File: src/rtl/mdu_alu_sequencer.sv
// rtl/mdu_alu_sequencer.sv - multi-cycle MUL/DIV sequencer driving the shared ALU.
// Define SIGNED_MDU_EN to enable signed MULT/DIV (op[1]) with a sign-fix cycle.
module mdu_alu_sequencer #(
   parameter int         WIDTH   = 32,
   parameter logic [2:0] ALU_ADD = 3'b000
) (
   input  logic             clk,
   input  logic             rst,
   input  logic             start,
   input  logic [1:0]       op,
   input  logic [WIDTH-1:0] src_a,
   input  logic [WIDTH-1:0] src_b,
   output logic             busy,
   output logic             done,
   output logic [WIDTH-1:0] hi,
   output logic [WIDTH-1:0] lo,
   output logic [WIDTH-1:0] alu_opA,
   output logic [WIDTH-1:0] alu_opB,
   output logic [2:0]       alu_ctrl,
   input  logic [WIDTH-1:0] alu_result,
   input  logic             alu_carry
);
   localparam int            CW   = $clog2(WIDTH);
   localparam int            W2   = 2 * WIDTH;
   localparam logic [CW-1:0] LAST = CW'(WIDTH - 1);

   typedef enum logic [2:0] {IDLE, SETUP, MUL_IT, DIV_IT, FIX, DONE} state_t;
   state_t state, state_nx;

   // acc/pq/md hold {acc,P,M} for multiply and {R,Q,D} for divide
   logic [WIDTH-1:0] acc, pq, md, neg_d, a_raw, mag_a, mag_b;
   logic [WIDTH-1:0] r_sh, mul_acc_n, mul_pq_n, div_acc_n, div_pq_n;
   logic [CW-1:0]    cnt;
   logic             last, take, sgn;

`ifdef SIGNED_MDU_EN
   logic s_a, s_b, is_div, neg_a, neg_b;
   assign neg_a = op[1] & src_a[WIDTH-1];
   assign neg_b = op[1] & src_b[WIDTH-1];
   assign mag_a = neg_a ? ~src_a + WIDTH'(1) : src_a;
   assign mag_b = neg_b ? ~src_b + WIDTH'(1) : src_b;

   always_ff @(posedge clk) begin
      if (rst) begin
         s_a <= 1'b0; s_b <= 1'b0; sgn <= 1'b0; is_div <= 1'b0; a_raw <= '0;
      end else if (state == IDLE && start) begin
         s_a <= neg_a; s_b <= neg_b; sgn <= op[1]; is_div <= op[0]; a_raw <= src_a;
      end
   end
`else
   logic unused_op;
   assign unused_op = op[1];
   assign sgn   = 1'b0;
   assign mag_a = src_a;
   assign mag_b = src_b;
   assign a_raw = pq;
`endif

   assign last      = (cnt == LAST);
   assign r_sh      = {acc[WIDTH-2:0], pq[WIDTH-1]};
   assign take      = acc[WIDTH-1] | alu_carry;
   assign mul_acc_n = {alu_carry, alu_result[WIDTH-1:1]};
   assign mul_pq_n  = {alu_result[0], pq[WIDTH-1:1]};
   assign div_acc_n = take ? alu_result : r_sh;
   assign div_pq_n  = {pq[WIDTH-2:0], take};

   always_ff @(posedge clk) begin
      if (rst) state <= IDLE;
      else     state <= state_nx;
   end

   always_comb begin
      state_nx = state;
      case (state)
         IDLE:    if (start) state_nx = op[0] ? SETUP : MUL_IT;
         SETUP:   state_nx = (md == '0) ? DONE : DIV_IT;
         MUL_IT:  if (last) state_nx = sgn ? FIX : DONE;
         DIV_IT:  if (last) state_nx = sgn ? FIX : DONE;
         FIX:     state_nx = DONE;
         DONE:    state_nx = IDLE;
         default: state_nx = IDLE;
      endcase
   end

   always_comb begin
      busy     = (state != IDLE);
      done     = (state == DONE);
      alu_ctrl = ALU_ADD;
      alu_opA  = '0;
      alu_opB  = '0;
      case (state)
         SETUP: if (md != '0) begin
            alu_opA = ~md;
            alu_opB = WIDTH'(1);
         end
         MUL_IT: begin
            alu_opA = acc;
            alu_opB = pq[0] ? md : '0;
         end
         DIV_IT: begin
            alu_opA = r_sh;
            alu_opB = neg_d;
         end
         default: ;
      endcase
   end

   always_ff @(posedge clk) begin
      if (rst) begin
         hi <= '0; lo <= '0; acc <= '0; pq <= '0; md <= '0; neg_d <= '0; cnt <= '0;
      end else begin
         case (state)
            IDLE: if (start) begin
               acc <= '0;
               pq  <= op[0] ? mag_a : mag_b;
               md  <= op[0] ? mag_b : mag_a;
            end
            SETUP: begin
               neg_d <= alu_result;
               if (md == '0) begin
                  hi <= a_raw;
                  lo <= '1;
               end
            end
            MUL_IT: begin
               acc <= mul_acc_n;
               pq  <= mul_pq_n;
               cnt <= cnt + CW'(1);
               if (last && !sgn) begin
                  hi <= mul_acc_n;
                  lo <= mul_pq_n;
               end
            end
            DIV_IT: begin
               acc <= div_acc_n;
               pq  <= div_pq_n;
               cnt <= cnt + CW'(1);
               if (last && !sgn) begin
                  hi <= div_acc_n;
                  lo <= div_pq_n;
               end
            end
`ifdef SIGNED_MDU_EN
            FIX: begin
               if (is_div) begin
                  lo <= (s_a ^ s_b) ? ~pq + WIDTH'(1) : pq;
                  hi <= s_a ? ~acc + WIDTH'(1) : acc;
               end else begin
                  {hi, lo} <= (s_a ^ s_b) ? ~{acc, pq} + W2'(1) : {acc, pq};
               end
            end
`endif
            default: ;
         endcase
      end
   end
endmodule

File: config.mk
export PLATFORM = asap7
export DESIGN_NAME = mdu_alu_sequencer
export DESIGN_NICKNAME = d
export VERILOG_FILES = /design/src/rtl/mdu_alu_sequencer.sv
export SDC_FILE = /design/constraint.sdc
export NUM_CORES = 1
export LEC_CHECK = 0
export ABC_AREA = 1
export ABC_CLOCK_PERIOD_IN_PS = 700
export BUFFER_PORTS_ARGS = -buffer_cell BUFx2_ASAP7_75t_R
export CAP_MARGIN = 20
export CORE_ASPECT_RATIO = 1.25
export CORE_UTILIZATION = 45
export CORNER = TC
export CTS_CLUSTER_SIZE = 14
export DETAILED_ROUTE_END_ITERATION = 7
export PLACE_DENSITY = 0.66
export SLEW_MARGIN = 20
export SYNTH_ARGS = -nofsm -noshare
export SYNTH_HDL_FRONTEND = slang
export SYNTH_SLANG_ARGS = --single-unit
File: constraint.sdc
# times in ps, capacitances in fF
create_clock -name clk -period 700 [get_ports clk]
set_input_delay 70 -clock clk [delete_from_list [all_inputs] [get_ports clk]]
set_output_delay 70 -clock clk [all_outputs]
set_load 5 [all_outputs]
## Word level (Yosys, flattened, before mapping)

Cells that the tools add are included.

| word-level totals | value |
|---|---|
| memory bits (writable) | 0 |
| register bits | 200 |
| logic and storage cells | 58 |
| output and inout bits | 133 |
| bits in latches | 0 |
| memory bits (read-only) | 0 |
| memories kept | 0 |
| bits of input ports | 102 |

| operators by class | value |
|---|---|
| mux-type cells | 25 |
| equality and inequality tests | 11 |
| bitwise operators | 2 |
| $mul | 0 |
| shift operators | 0 |
| div/mod/pow operators | 0 |
| add/subtract/negate cells | 1 |
| magnitude comparators | 0 |
| reductions and logical operators | 11 |

Operators with widths:

| operator | number |
|---|---|
| $pmux 32 s3 | 6 |
| $mux 32 | 13 |
| $logic_not 32->1 | 1 |
| $not 32->32 | 1 |
| $reduce_bool 32->1 | 1 |
| $pmux 3 s4 | 1 |
| $mux 3 | 3 |
| $reduce_bool 3->1 | 3 |
| $ne 2x2->1 const B | 4 |
| $eq 3x2->1 const B | 2 |
| $eq 3x3->1 const B | 2 |
| $reduce_and 2->1 | 3 |
| $add 5x1->5 const B | 1 |
| $eq 5x5->1 const B | 1 |
| $reduce_and 4->1 | 1 |
| $eq 3x1->1 const B | 1 |
| $logic_not 3->1 | 1 |
| $mux 2 | 1 |
| $ne 2x1->1 const B | 1 |
| $reduce_or 2->1 | 1 |
| $mux 1 | 1 |
| $or 1x1->1 | 1 |

## Logic depth before layout (Yosys ltp)

Gate-level depths: netlist of the first run.

| logic depth | value |
|---|---|
| depth after elaboration | 4 |
| mapped depth | 11 |
| depth with buffers taken out | 9 |

## Least setup slack after synthesis of the first run

OpenSTA, ideal clock, no wires.

| timing path | value |
|---|---|
| path kind | register -> output |
| from | reg state[0] |
| to | out alu_opA[11] |
| slack | 356.0 ps |
| required time | 630.0 ps |
| path buffers | 3 |
| data arrival time | 274.0 ps |
| stages on the path, launching flop included | 9 |
| cells stage by stage | DFFHQNx1 -> INVx2 -> AND3x1 -> BUFx4f -> INVx3 -> AOI21x1 -> BUFx4f -> BUFx3 -> AO21x1 |

| between the ends | value |
|---|---|
| longest elaborated chain between the ends | 2 |
| elaborated cells on any way between the ends | 4 |
| classes of those cells | eq/ne: 3; mux: 1 |

RTL lines:

| element | RTL line | text |
|---|---|---|
| start, declared | 28 | `state_t state, state_nx;` |
| start signal, assigned | 69 | `else state <= state_nx;` |
| $eq 3x2->1 / $eq 3x1->1 (equally long branches) | 91 | `case (state)` |
| $pmux 32 s3 (*) | 91 |  |
| end, declared | 17 | `output logic [WIDTH-1:0] alu_opA,` |

Mark *: on every way between the ends. The rest lies on a longest branch, timed or not.

## Worst setup path in the final report of the first run

| timing path | value |
|---|---|
| from | reg state[2] |
| to | out alu_opB[25] |

| between the ends | value |
|---|---|
| longest elaborated chain between the ends | 2 |
| elaborated cells on any way between the ends | 4 |
| classes of those cells | eq/ne: 3; mux: 1 |

RTL lines:

| element | RTL line | text |
|---|---|---|
| $eq 3x2->1 / $eq 3x1->1 (equally long branches) | 91 |  |
| $pmux 32 s3 (*) | 91 |  |
| end, declared | 18 | `output logic [WIDTH-1:0] alu_opB,` |

Marks and branches as above.

==> results of run 1 <==
[through the flow]
step / cells / utilization (%)
2_1_floorplan: 1632 / -
3_3_place_gp: 1914 / 49.02
3_5_place_dp: 1916 / 49.09
4_1_cts: 1947 / 50.82
5_1_grt: 1947 / 50.82
6_report: 1947 / 50.82
[power groups by stage]
| stage | Combinational [mW] | Sequential (mW) | Clock (mW) |
|---|---|---|---|
| 3_3_place_gp | 1.13 | 0.619 | 0 |
| 3_5_place_dp | 1.14 | 0.619 | 0 |
| 4_1_cts | 1.15 | 0.608 | 0.340 |
| 5_1_grt | 1.19 | 0.613 | 0.350 |
| 2_1_floorplan | 0.985 | 0.613 | 0 |
| 6_report | 1.14 | 0.608 | 0.337 |
[worst max-delay path, stage by stage (launching register included)]
cell,delay [ps]
DFFHQNx1,75
NAND2x2,86
NOR2x2,88
BUFx6f,53
BUFx3,47
AO32x1,37
BUFx2,30
[cells in the final DEF (no fill, tap or decap), types with 2 or more instances in the layout]
cell / n
OR2x2: 31
INVx2: 4
TIELOx1: 3
NAND2x1: 251
BUFx16f: 16
AND2x2: 95
OA211x2: 33
INVx1: 235
AOI221x1: 12
NAND2x2: 2
AND3x1: 9
DFFHQNx1: 200
AO22x1: 32
BUFx6f: 9
OA21x2: 119
NOR2x1: 87
AO32x1: 31
BUFx3: 13
BUFx10: 5
OR3x1: 3
AO21x2: 5
BUFx2: 231
OAI21x1: 99
BUFx4f: 3
AOI21x1: 91
AO21x1: 122
AOI22x1: 31
INVx3: 4
[flip-flops by register name, summed over array words and instances (netlist names)]
register and count:
neg_d 32, lo 32, md 32, hi 32, state 3, cnt 5
a_raw 32, acc 32
[cells by family after synthesis]
group	after synthesis	synth area share [%]
and+or+nand+nor	479	22.61
AOI/OAI and AO/OA	576	34.54
buffers and inverters	374	11.49
DFF	200	31.34
other	1	0.02351
[final cells by class]
cell class              instances  area [um2]  area share [%]
clock buffers                  27       6.692           3.239
clock inverters                 4      0.3353          0.1623
inverters                     240       10.59           5.123
multi-input cells            1055       106.3           51.47
flip-flops and latches        200       58.32           28.22
well taps                     166       4.841           2.343
tie cells                       3      0.1312         0.06351
repair buffers                252       19.38           9.378
[layer usage]
layer | part of all wire [%] | vias up | GRT usage, %
M7 | 0 | - | 0
M6 | 0 | 0 | 0
M5 | 4.1 | 0 | 3.860
M4 | 9.1 | 145 | 3.010
M3 | 52 | 798 | 24.91
M2 | 35 | 7586 | 24.44
M1 | - | 5572 | -
[how the worst max path moves through the flow]
stage	cells past startpoint	slack (ps)	start	to
6_report	6	104	state[2]	alu_opB[25]
5_1_grt	6	91	state[2]	alu_opB[29]
4_1_cts	6	108	state[2]	alu_opB[25]
3_5_place_dp	7	199	state[2]	acc[8]
3_3_place_gp	7	200	state[2]	acc[7]
2_1_floorplan	8	356	state[0]	alu_opA[11]
==> results.json, run 1 <==
{
  "wl_m3_um": 2486,
  "p_comb_share_pct": 54.7,
  "fin_crit_ps": 595.8,
  "worstPathMaxFanout": 47,
  "yosysTopAreaCell": "DFFHQNx1",
  "dp_hpwl_um": 3522,
  "postLayoutCellArea_um2": 206.6,
  "cts_sinks": 200,
  "fmax_ghz": 1.678,
  "worstHoldPathCells": 2,
  "critPathRequiredTime_ps": 630,
  "worstSetupEndpointType": "output port",
  "critPathLaunchType": "flip-flop",
  "syn_area_um2": 186.1,
  "dr_wl_m4_um": 437,
  "arrival_ps": 526,
  "cts_resized": 0,
  "p_int_mw": 1.166,
  "netlist_top_cells_count": "251 x NAND2x1, 236 x INVx1, 200 x DFFHQNx1",
  "leakage_nw": 185.9,
  "portBuffers": 230,
  "dieArea_um2": 499.4,
  "avgSynthCellArea_um2": 0.1142,
  "p_sw_mw": 0.9201,
  "reg2reg_to": "a_raw[10]",
  "drc": 0,
  "min_path_type": "in2reg",
  "grt_overflow_total": 0,
  "cts_tree": "done",
  "outcome": "finished, final reports clean",
  "die_x_um": 20.19,
  "vias": 14100,
  "synth_most_common_cell": "NAND2x1",
  "async_reset_ff_share_pct": 0,
  "worst_pin_slew_ps": 238.6,
  "yosysTopAreaCellShare_pct": 31.34,
  "drv_slew": 0,
  "clockBufferDepth": 2,
  "seq_area_frac_synth_pct": 31.34,
  "clk_latency_ps": 82,
  "dp_slack_ps": 198.7,
  "die_h_um": 24.74,
  "switching_share_pct": 44.11,
  "synth_flop_cell": "DFFHQNx1",
  "fillCellCount": 2260,
  "power_frac_seq_pct": 29.1,
  "fin_tns_setup_ps": 0,
  "slew_headroom_pct": 25.43,
  "postCtsHoldBufs": 0,
  "setup_viol": 0,
  "ys_types": 28,
  "fin_crit_sh_pct": 85.11,
  "skew_ps": 7.119,
  "max_cap_violations": 0,
  "synth_warnings": 1,
  "grt_pass1_vias": 12830,
  "cts_root_buf": "BUFx8",
  "layout-drive-gt1-share_pct": 32.23,
  "detail_route.wl_per_cell_um": 2.469,
  "worstHoldEndpoint": "neg_d[12]",
  "m2_length_um": 1685,
  "antenna_left": 0,
  "nets": 1871,
  "drt_iter0_drc": 324,
  "grt_pass1_wl_um": 7187,
  "postCtsSetupBuffers": 0,
  "rr_worst_depth": 7,
  "fin_total_pwr_mw": 2.086,
  "r2r_start": "state[2]",
  "io_pins": 235,
  "first_pass_iters": 3,
  "placed_cell_area_um2": 199.6,
  "via_per_inst": 7.242,
  "core_um2": 406.6,
  "fin_ws_ps": 104.2,
  "cts-buffers-inserted": 17,
  "hp-start": "alu_result[12]",
  "wirelength_um": 4807,
  "power_density_mw_per_mm2": 10100,
  "rows": 83,
  "hold_viol": 0,
  "start_util_pct": 45.77,
  "synth_cells": 1630,
  "cts_max_level": 4,
  "syn_to_final_growth_pct": 11.04,
  "whs_ps": 14.49,
  "synth.area.top_cells": "DFFHQNx1 31%, NAND2x1 12%, OA21x2 6.5%",
  "clkPwrFrac_pct": 16.1,
  "antenna_cells": 0,
  "place.gp.congestion": 0.5753,
  "path_class": "reg2out",
  "r2r_slack_ps": 183,
  "track_usage_pct": 11.59,
  "synth-seq-cells": 200,
  "grt_max_degree": 75,
  "grt_setup_unrepaired": "false",
  "peakVddDrop_mv": 3.365,
  "path_clk_slew_ps": 18
}
(Power assumes the default switching activity.)
==> inputs of run 2 (changes only) <==
- ABC_CLOCK_PERIOD_IN_PS: 700 -> 730
- clock period: 700 -> 730 ps (I/O delays scaled with it)
==> run 2 against run 1 <==
Via count up 0.88%. Wire length decreased by 0.31%. Clock skew rose by 0.99 ps. Worst hold slack gained 3.7 ps.
==> results.json, run 2 (synthesis results as in run 1) <==
{
  "cts_resized": 0,
  "worst_pin_slew_ps": 230.1,
  "grt_pass1_vias": 12610,
  "cts_root_buf": "BUFx8",
  "outcome": "finished, final reports clean",
  "r2r_start": "state[2]",
  "first_pass_iters": 3,
  "placed_cell_area_um2": 199.3,
  "rr_worst_depth": 7,
  "cts_tree": "done",
  "cts_max_level": 4,
  "postCtsHoldBufs": 0,
  "grt_setup_unrepaired": "false",
  "postLayoutCellArea_um2": 209.3,
  "die_h_um": 24.74,
  "fin_crit_ps": 622.0,
  "cts-buffers-inserted": 17,
  "path_class": "reg2out",
  "worstSetupEndpointType": "output port",
  "cts_sinks": 200,
  "grt_max_degree": 130,
  "setup_viol": 0,
  "die_x_um": 20.19,
  "critPathLaunchType": "flip-flop",
  "place.gp.congestion": 0.5747,
  "fmax_ghz": 1.608,
  "portBuffers": 230,
  "r2r_slack_ps": 225,
  "slew_headroom_pct": 28.09,
  "leakage_nw": 191.9,
  "drt_iter0_drc": 264,
  "vias": 14230,
  "fin_crit_sh_pct": 85.21,
  "hold_viol": 0,
  "path_clk_slew_ps": 17,
  "power_density_mw_per_mm2": 9872,
  "via_per_inst": 7.302,
  "crit_buf_inv": 2,
  "grt_pass1_wl_um": 7094,
  "worstHoldPathCells": 2,
  "clockBufferDepth": 2,
  "fin_tns_setup_ps": 0,
  "dp_hpwl_um": 3498,
  "min_path_type": "in2reg",
  "layout-drive-gt1-share_pct": 32.27,
  "worstHoldEndpoint": "neg_d[21]",
  "antenna_cells": 0,
  "worstPathMaxFanout": 68,
  "core_um2": 406.6,
  "reg2reg_to": "a_raw[2]",
  "rows": 83,
  "arrival_ps": 549,
  "nets": 1872,
  "track_usage_pct": 11.39,
  "postCtsSetupBuffers": 0,
  "peakVddDrop_mv": 3.263,
  "dieArea_um2": 499.4,
  "hp-start": "alu_result[21]",
  "syn_to_final_growth_pct": 12.49,
  "slowest_delay_ps": 90,
  "start_util_pct": 45.77,
  "critPathRequiredTime_ps": 657,
  "drv_slew": 0,
  "io_pins": 235,
  "clk_latency_ps": 82,
  "antenna_left": 0,
  "final_common_cell": "NAND2x1",
  "drc": 0,
  "placedCellCount": 1913,
  "grt_overflow_total": 0,
  "final_cell_mix": "251 x NAND2x1, 235 x INVx1, 230 x BUFx2",
  "skew_ps": 8.112,
  "detail_route.wl_per_cell_um": 2.460,
  "max_cap_violations": 0,
  "wirelength_um": 4792,
  "slowest_stage": "NOR2x2",
  "fin_cells": 1948,
  "crit_family": "simple AND/OR/NAND/NOR gates",
  "cp_cell_sequence": "NAND2x2 > NOR2x2 > BUFx6f > AO22x1 > AO21x1 > BUFx2",
  "whs_ps": 18.17
}
## run 2: routing by layer
metal  vias to the layer above  global-route usage, %  routed length (um)
M1                        5574                      -                   -
M2                        7730                  24.55                1713
M3                         783                  24.56                2488
M4                         138                  3.041                 432
M5                           0                  2.955                 157
M6                           0                      0                   0
M7                           -                      0                   0
## run 2: area by class of cell
cell class | count | area, um2
Clock inverter | 4 | 0.3645
Clock buffer | 27 | 8.165
Inverter | 240 | 10.59
Tie cell | 3 | 0.1312
Sequential cell | 200 | 58.32
Timing Repair Buffer | 253 | 20.57
Tap cell | 166 | 4.841
Multi-Input combinational cell | 1055 | 106.3
Fill cell | 2227 | 197.3
## run 2: how the worst max path moves through the flow
stage | to | slack [ps] | cells after the start | from
2_1_floorplan | alu_opA[11] | 383 | 8 | state[0]
3_3_place_gp | alu_opA[28] | 220 | 6 | state[2]
3_5_place_dp | alu_opA[28] | 221 | 6 | state[2]
4_1_cts | alu_opA[28] | 132 | 6 | state[2]
5_1_grt | alu_opA[28] | 105 | 6 | state[2]
6_report | alu_opA[30] | 108 | 6 | state[2]
## run 2: metrics by stage
step	util, %	power [mW]	worst slack, ps
after global placement	48.94	1.681	220.3
after global routing	51.48	2.133	104.7
after floorplan	-	1.532	383.0
after CTS	51.11	2.064	131.8
final	51.48	2.067	108.0
after detailed placement	49.01	1.690	220.6
## run 2: power by group
group,leakage [nW],total (mW),switching (mW),internal (mW)
clock network,13.3,0.378,0.136,0.242
registers,44.7,0.583,0.0575,0.525
logic,134,1.11,0.696,0.409
total,192,2.07,0.890,1.18
==> inputs of run 3 (changes only) <==
- CELL_PAD_IN_SITES_DETAIL_PLACEMENT: not set -> 1
- CELL_PAD_IN_SITES_GLOBAL_PLACEMENT: not set -> 1
- PLACE_DENSITY: 0.66 -> 0.82
==> run 3 against run 2 <==
Clock power decreased by 5.6%. Utilization decreased by 0.47 points. Largest cell class unchanged. Power decreased by 1.2%. Cell count decreased by 0.15%. Setup slack improved by 18 ps. Final area decreased by 0.91%. Fmax increased by 3.0%. Die area unchanged. Worst hold slack about the same. Wire length increased by 5.1%. Critical path depth unchanged. Sequential share of layout area increased by 0.26 points.
==> results.json, run 3 (synthesis results as in run 1) <==
{
  "fmax_ghz": 1.657,
  "worstHoldPathCells": 2,
  "rr_worst_depth": 8,
  "p_comb_share_pct": 53.9,
  "path_class": "reg2out",
  "dp_slack_ps": 224.0,
  "grt_max_degree": 119,
  "fin_ws_ps": 126.3,
  "slew_headroom_pct": 19.83,
  "hp-start": "alu_result[16]",
  "fin_crit_sh_pct": 82.69,
  "track_usage_pct": 12.16,
  "first_pass_iters": 4,
  "reg2reg_to": "a_raw[20]",
  "r2r_start": "state[2]",
  "critPathLaunchType": "flip-flop",
  "whs_ps": 18.20,
  "io_pins": 235,
  "layout-drive-gt1-share_pct": 32.15,
  "path_clk_slew_ps": 17,
  "dp_hpwl_um": 3681,
  "cts_max_level": 4,
  "detail_route.wl_per_cell_um": 2.589,
  "syn_to_final_growth_pct": 11.46,
  "place.gp.congestion": 0.5832,
  "outcome": "finished, final reports clean",
  "wirelength_um": 5036,
  "utilization_pct": 51.01,
  "clkPwrFrac_pct": 17.5,
  "peakVddDrop_mv": 3.166,
  "power_density_mw_per_mm2": 9848,
  "die_h_um": 24.74,
  "switching_share_pct": 43.94,
  "hold_viol": 0,
  "portBuffers": 230,
  "p_sw_mw": 0.8976,
  "placedCellCount": 1912,
  "cts_sinks": 200,
  "die_x_um": 20.19,
  "critPathRequiredTime_ps": 657,
  "dieArea_um2": 499.4,
  "clockBufferDepth": 2,
  "placed_cell_area_um2": 199.2,
  "final_cell_mix": "251 x NAND2x1, 235 x INVx1, 229 x BUFx2",
  "max_cap_violations": 0,
  "fin_crit_ps": 603.7,
  "worstHoldEndpoint": "neg_d[16]",
  "core_um2": 406.6,
  "postCtsHoldBufs": 0,
  "grt_overflow_total": 0,
  "start_util_pct": 45.77,
  "fin_total_pwr_mw": 2.043,
  "cts_tree": "done",
  "worstPathMaxFanout": 118,
  "nets": 1869,
  "grt_pass1_wl_um": 7593,
  "final_common_cell": "NAND2x1",
  "fin_tns_setup_ps": 0,
  "drv_slew": 0,
  "cts_root_buf": "BUFx8",
  "min_path_type": "in2reg",
  "cts_resized": 0,
  "leakage_nw": 187.2,
  "setup_viol": 0,
  "vias": 14480,
  "clk_latency_ps": 82,
  "power_frac_seq_pct": 28.6,
  "r2r_slack_ps": 206,
  "antenna_cells": 0,
  "fin_cells": 1945,
  "grt_setup_unrepaired": "false",
  "cts-buffers-inserted": 17,
  "rows": 83,
  "p_int_mw": 1.145,
  "drc": 0,
  "antenna_left": 0,
  "postLayoutCellArea_um2": 207.4,
  "grt_pass1_vias": 13530,
  "skew_ps": 7.207,
  "postCtsSetupBuffers": 0,
  "drt_iter0_drc": 243,
  "arrival_ps": 531,
  "via_per_inst": 7.444,
  "worst_pin_slew_ps": 256.5,
  "worstSetupEndpointType": "output port"
}
-- run 3: cell types whose count changed in the layout (fill, tap and decap cells not counted) --
cell	before	now
BUFx24	7	3
BUFx2	230	229
BUFx16f	18	16
INVx6	1	2
BUFx4f	1	3
BUFx10	2	3
-- run 3: how the worst max path moves through the flow --
stage | start | end | cells past startpoint | slack [ps]
after floorplan | state[0] | alu_opA[11] | 8 | 383
after global placement | state[2] | alu_opA[14] | 6 | 232
after detailed placement | state[2] | alu_opA[9] | 6 | 224
after CTS | state[2] | alu_opA[9] | 6 | 131
after global routing | state[2] | alu_opA[8] | 6 | 111
final | state[2] | alu_opA[8] | 6 | 126
-- run 3: routing by layer --
| metal | vias to the layer above | routed length (um) | GRT usage (%) |
|---|---|---|---|
| M3 | 745 | 2640 | 26.66 |
| M4 | 133 | 429 | 3.026 |
| M2 | 8031 | 1797 | 25.69 |
| M6 | 0 | 0 | 0 |
| M5 | 2 | 169 | 3.375 |
| M1 | 5568 | - | - |
| M7 | - | 0 | 0 |
-- run 3: layout make-up --
type,instances,area (um2)
fillers,3023,199.2
multi-input cells,1055,106.3
flip-flops and latches,200,58.32
repair buffers,250,19.26
inverters,240,10.59
clock buffers,26,7.450
well taps,166,4.841
clock inverters,5,0.4811
tie cells,3,0.1312
-- run 3: power by group through the flow --
stage | clock [mW] | combinational, mW | sequential (mW)
after floorplan | 0 | 0.945 | 0.588
after global placement | 0 | 1.09 | 0.593
after detailed placement | 0 | 1.10 | 0.595
after CTS | 0.359 | 1.10 | 0.585
after global routing | 0.368 | 1.15 | 0.591
final | 0.357 | 1.10 | 0.584
-- run 3: worst max-delay path, cell delays in order, from the launching register on --
cell and delay [ps]:
DFFHQNx1 74, NAND2x2 83, NOR2x1 79, BUFx10 68, AO22x1 52, AO21x2 26, BUFx2 28
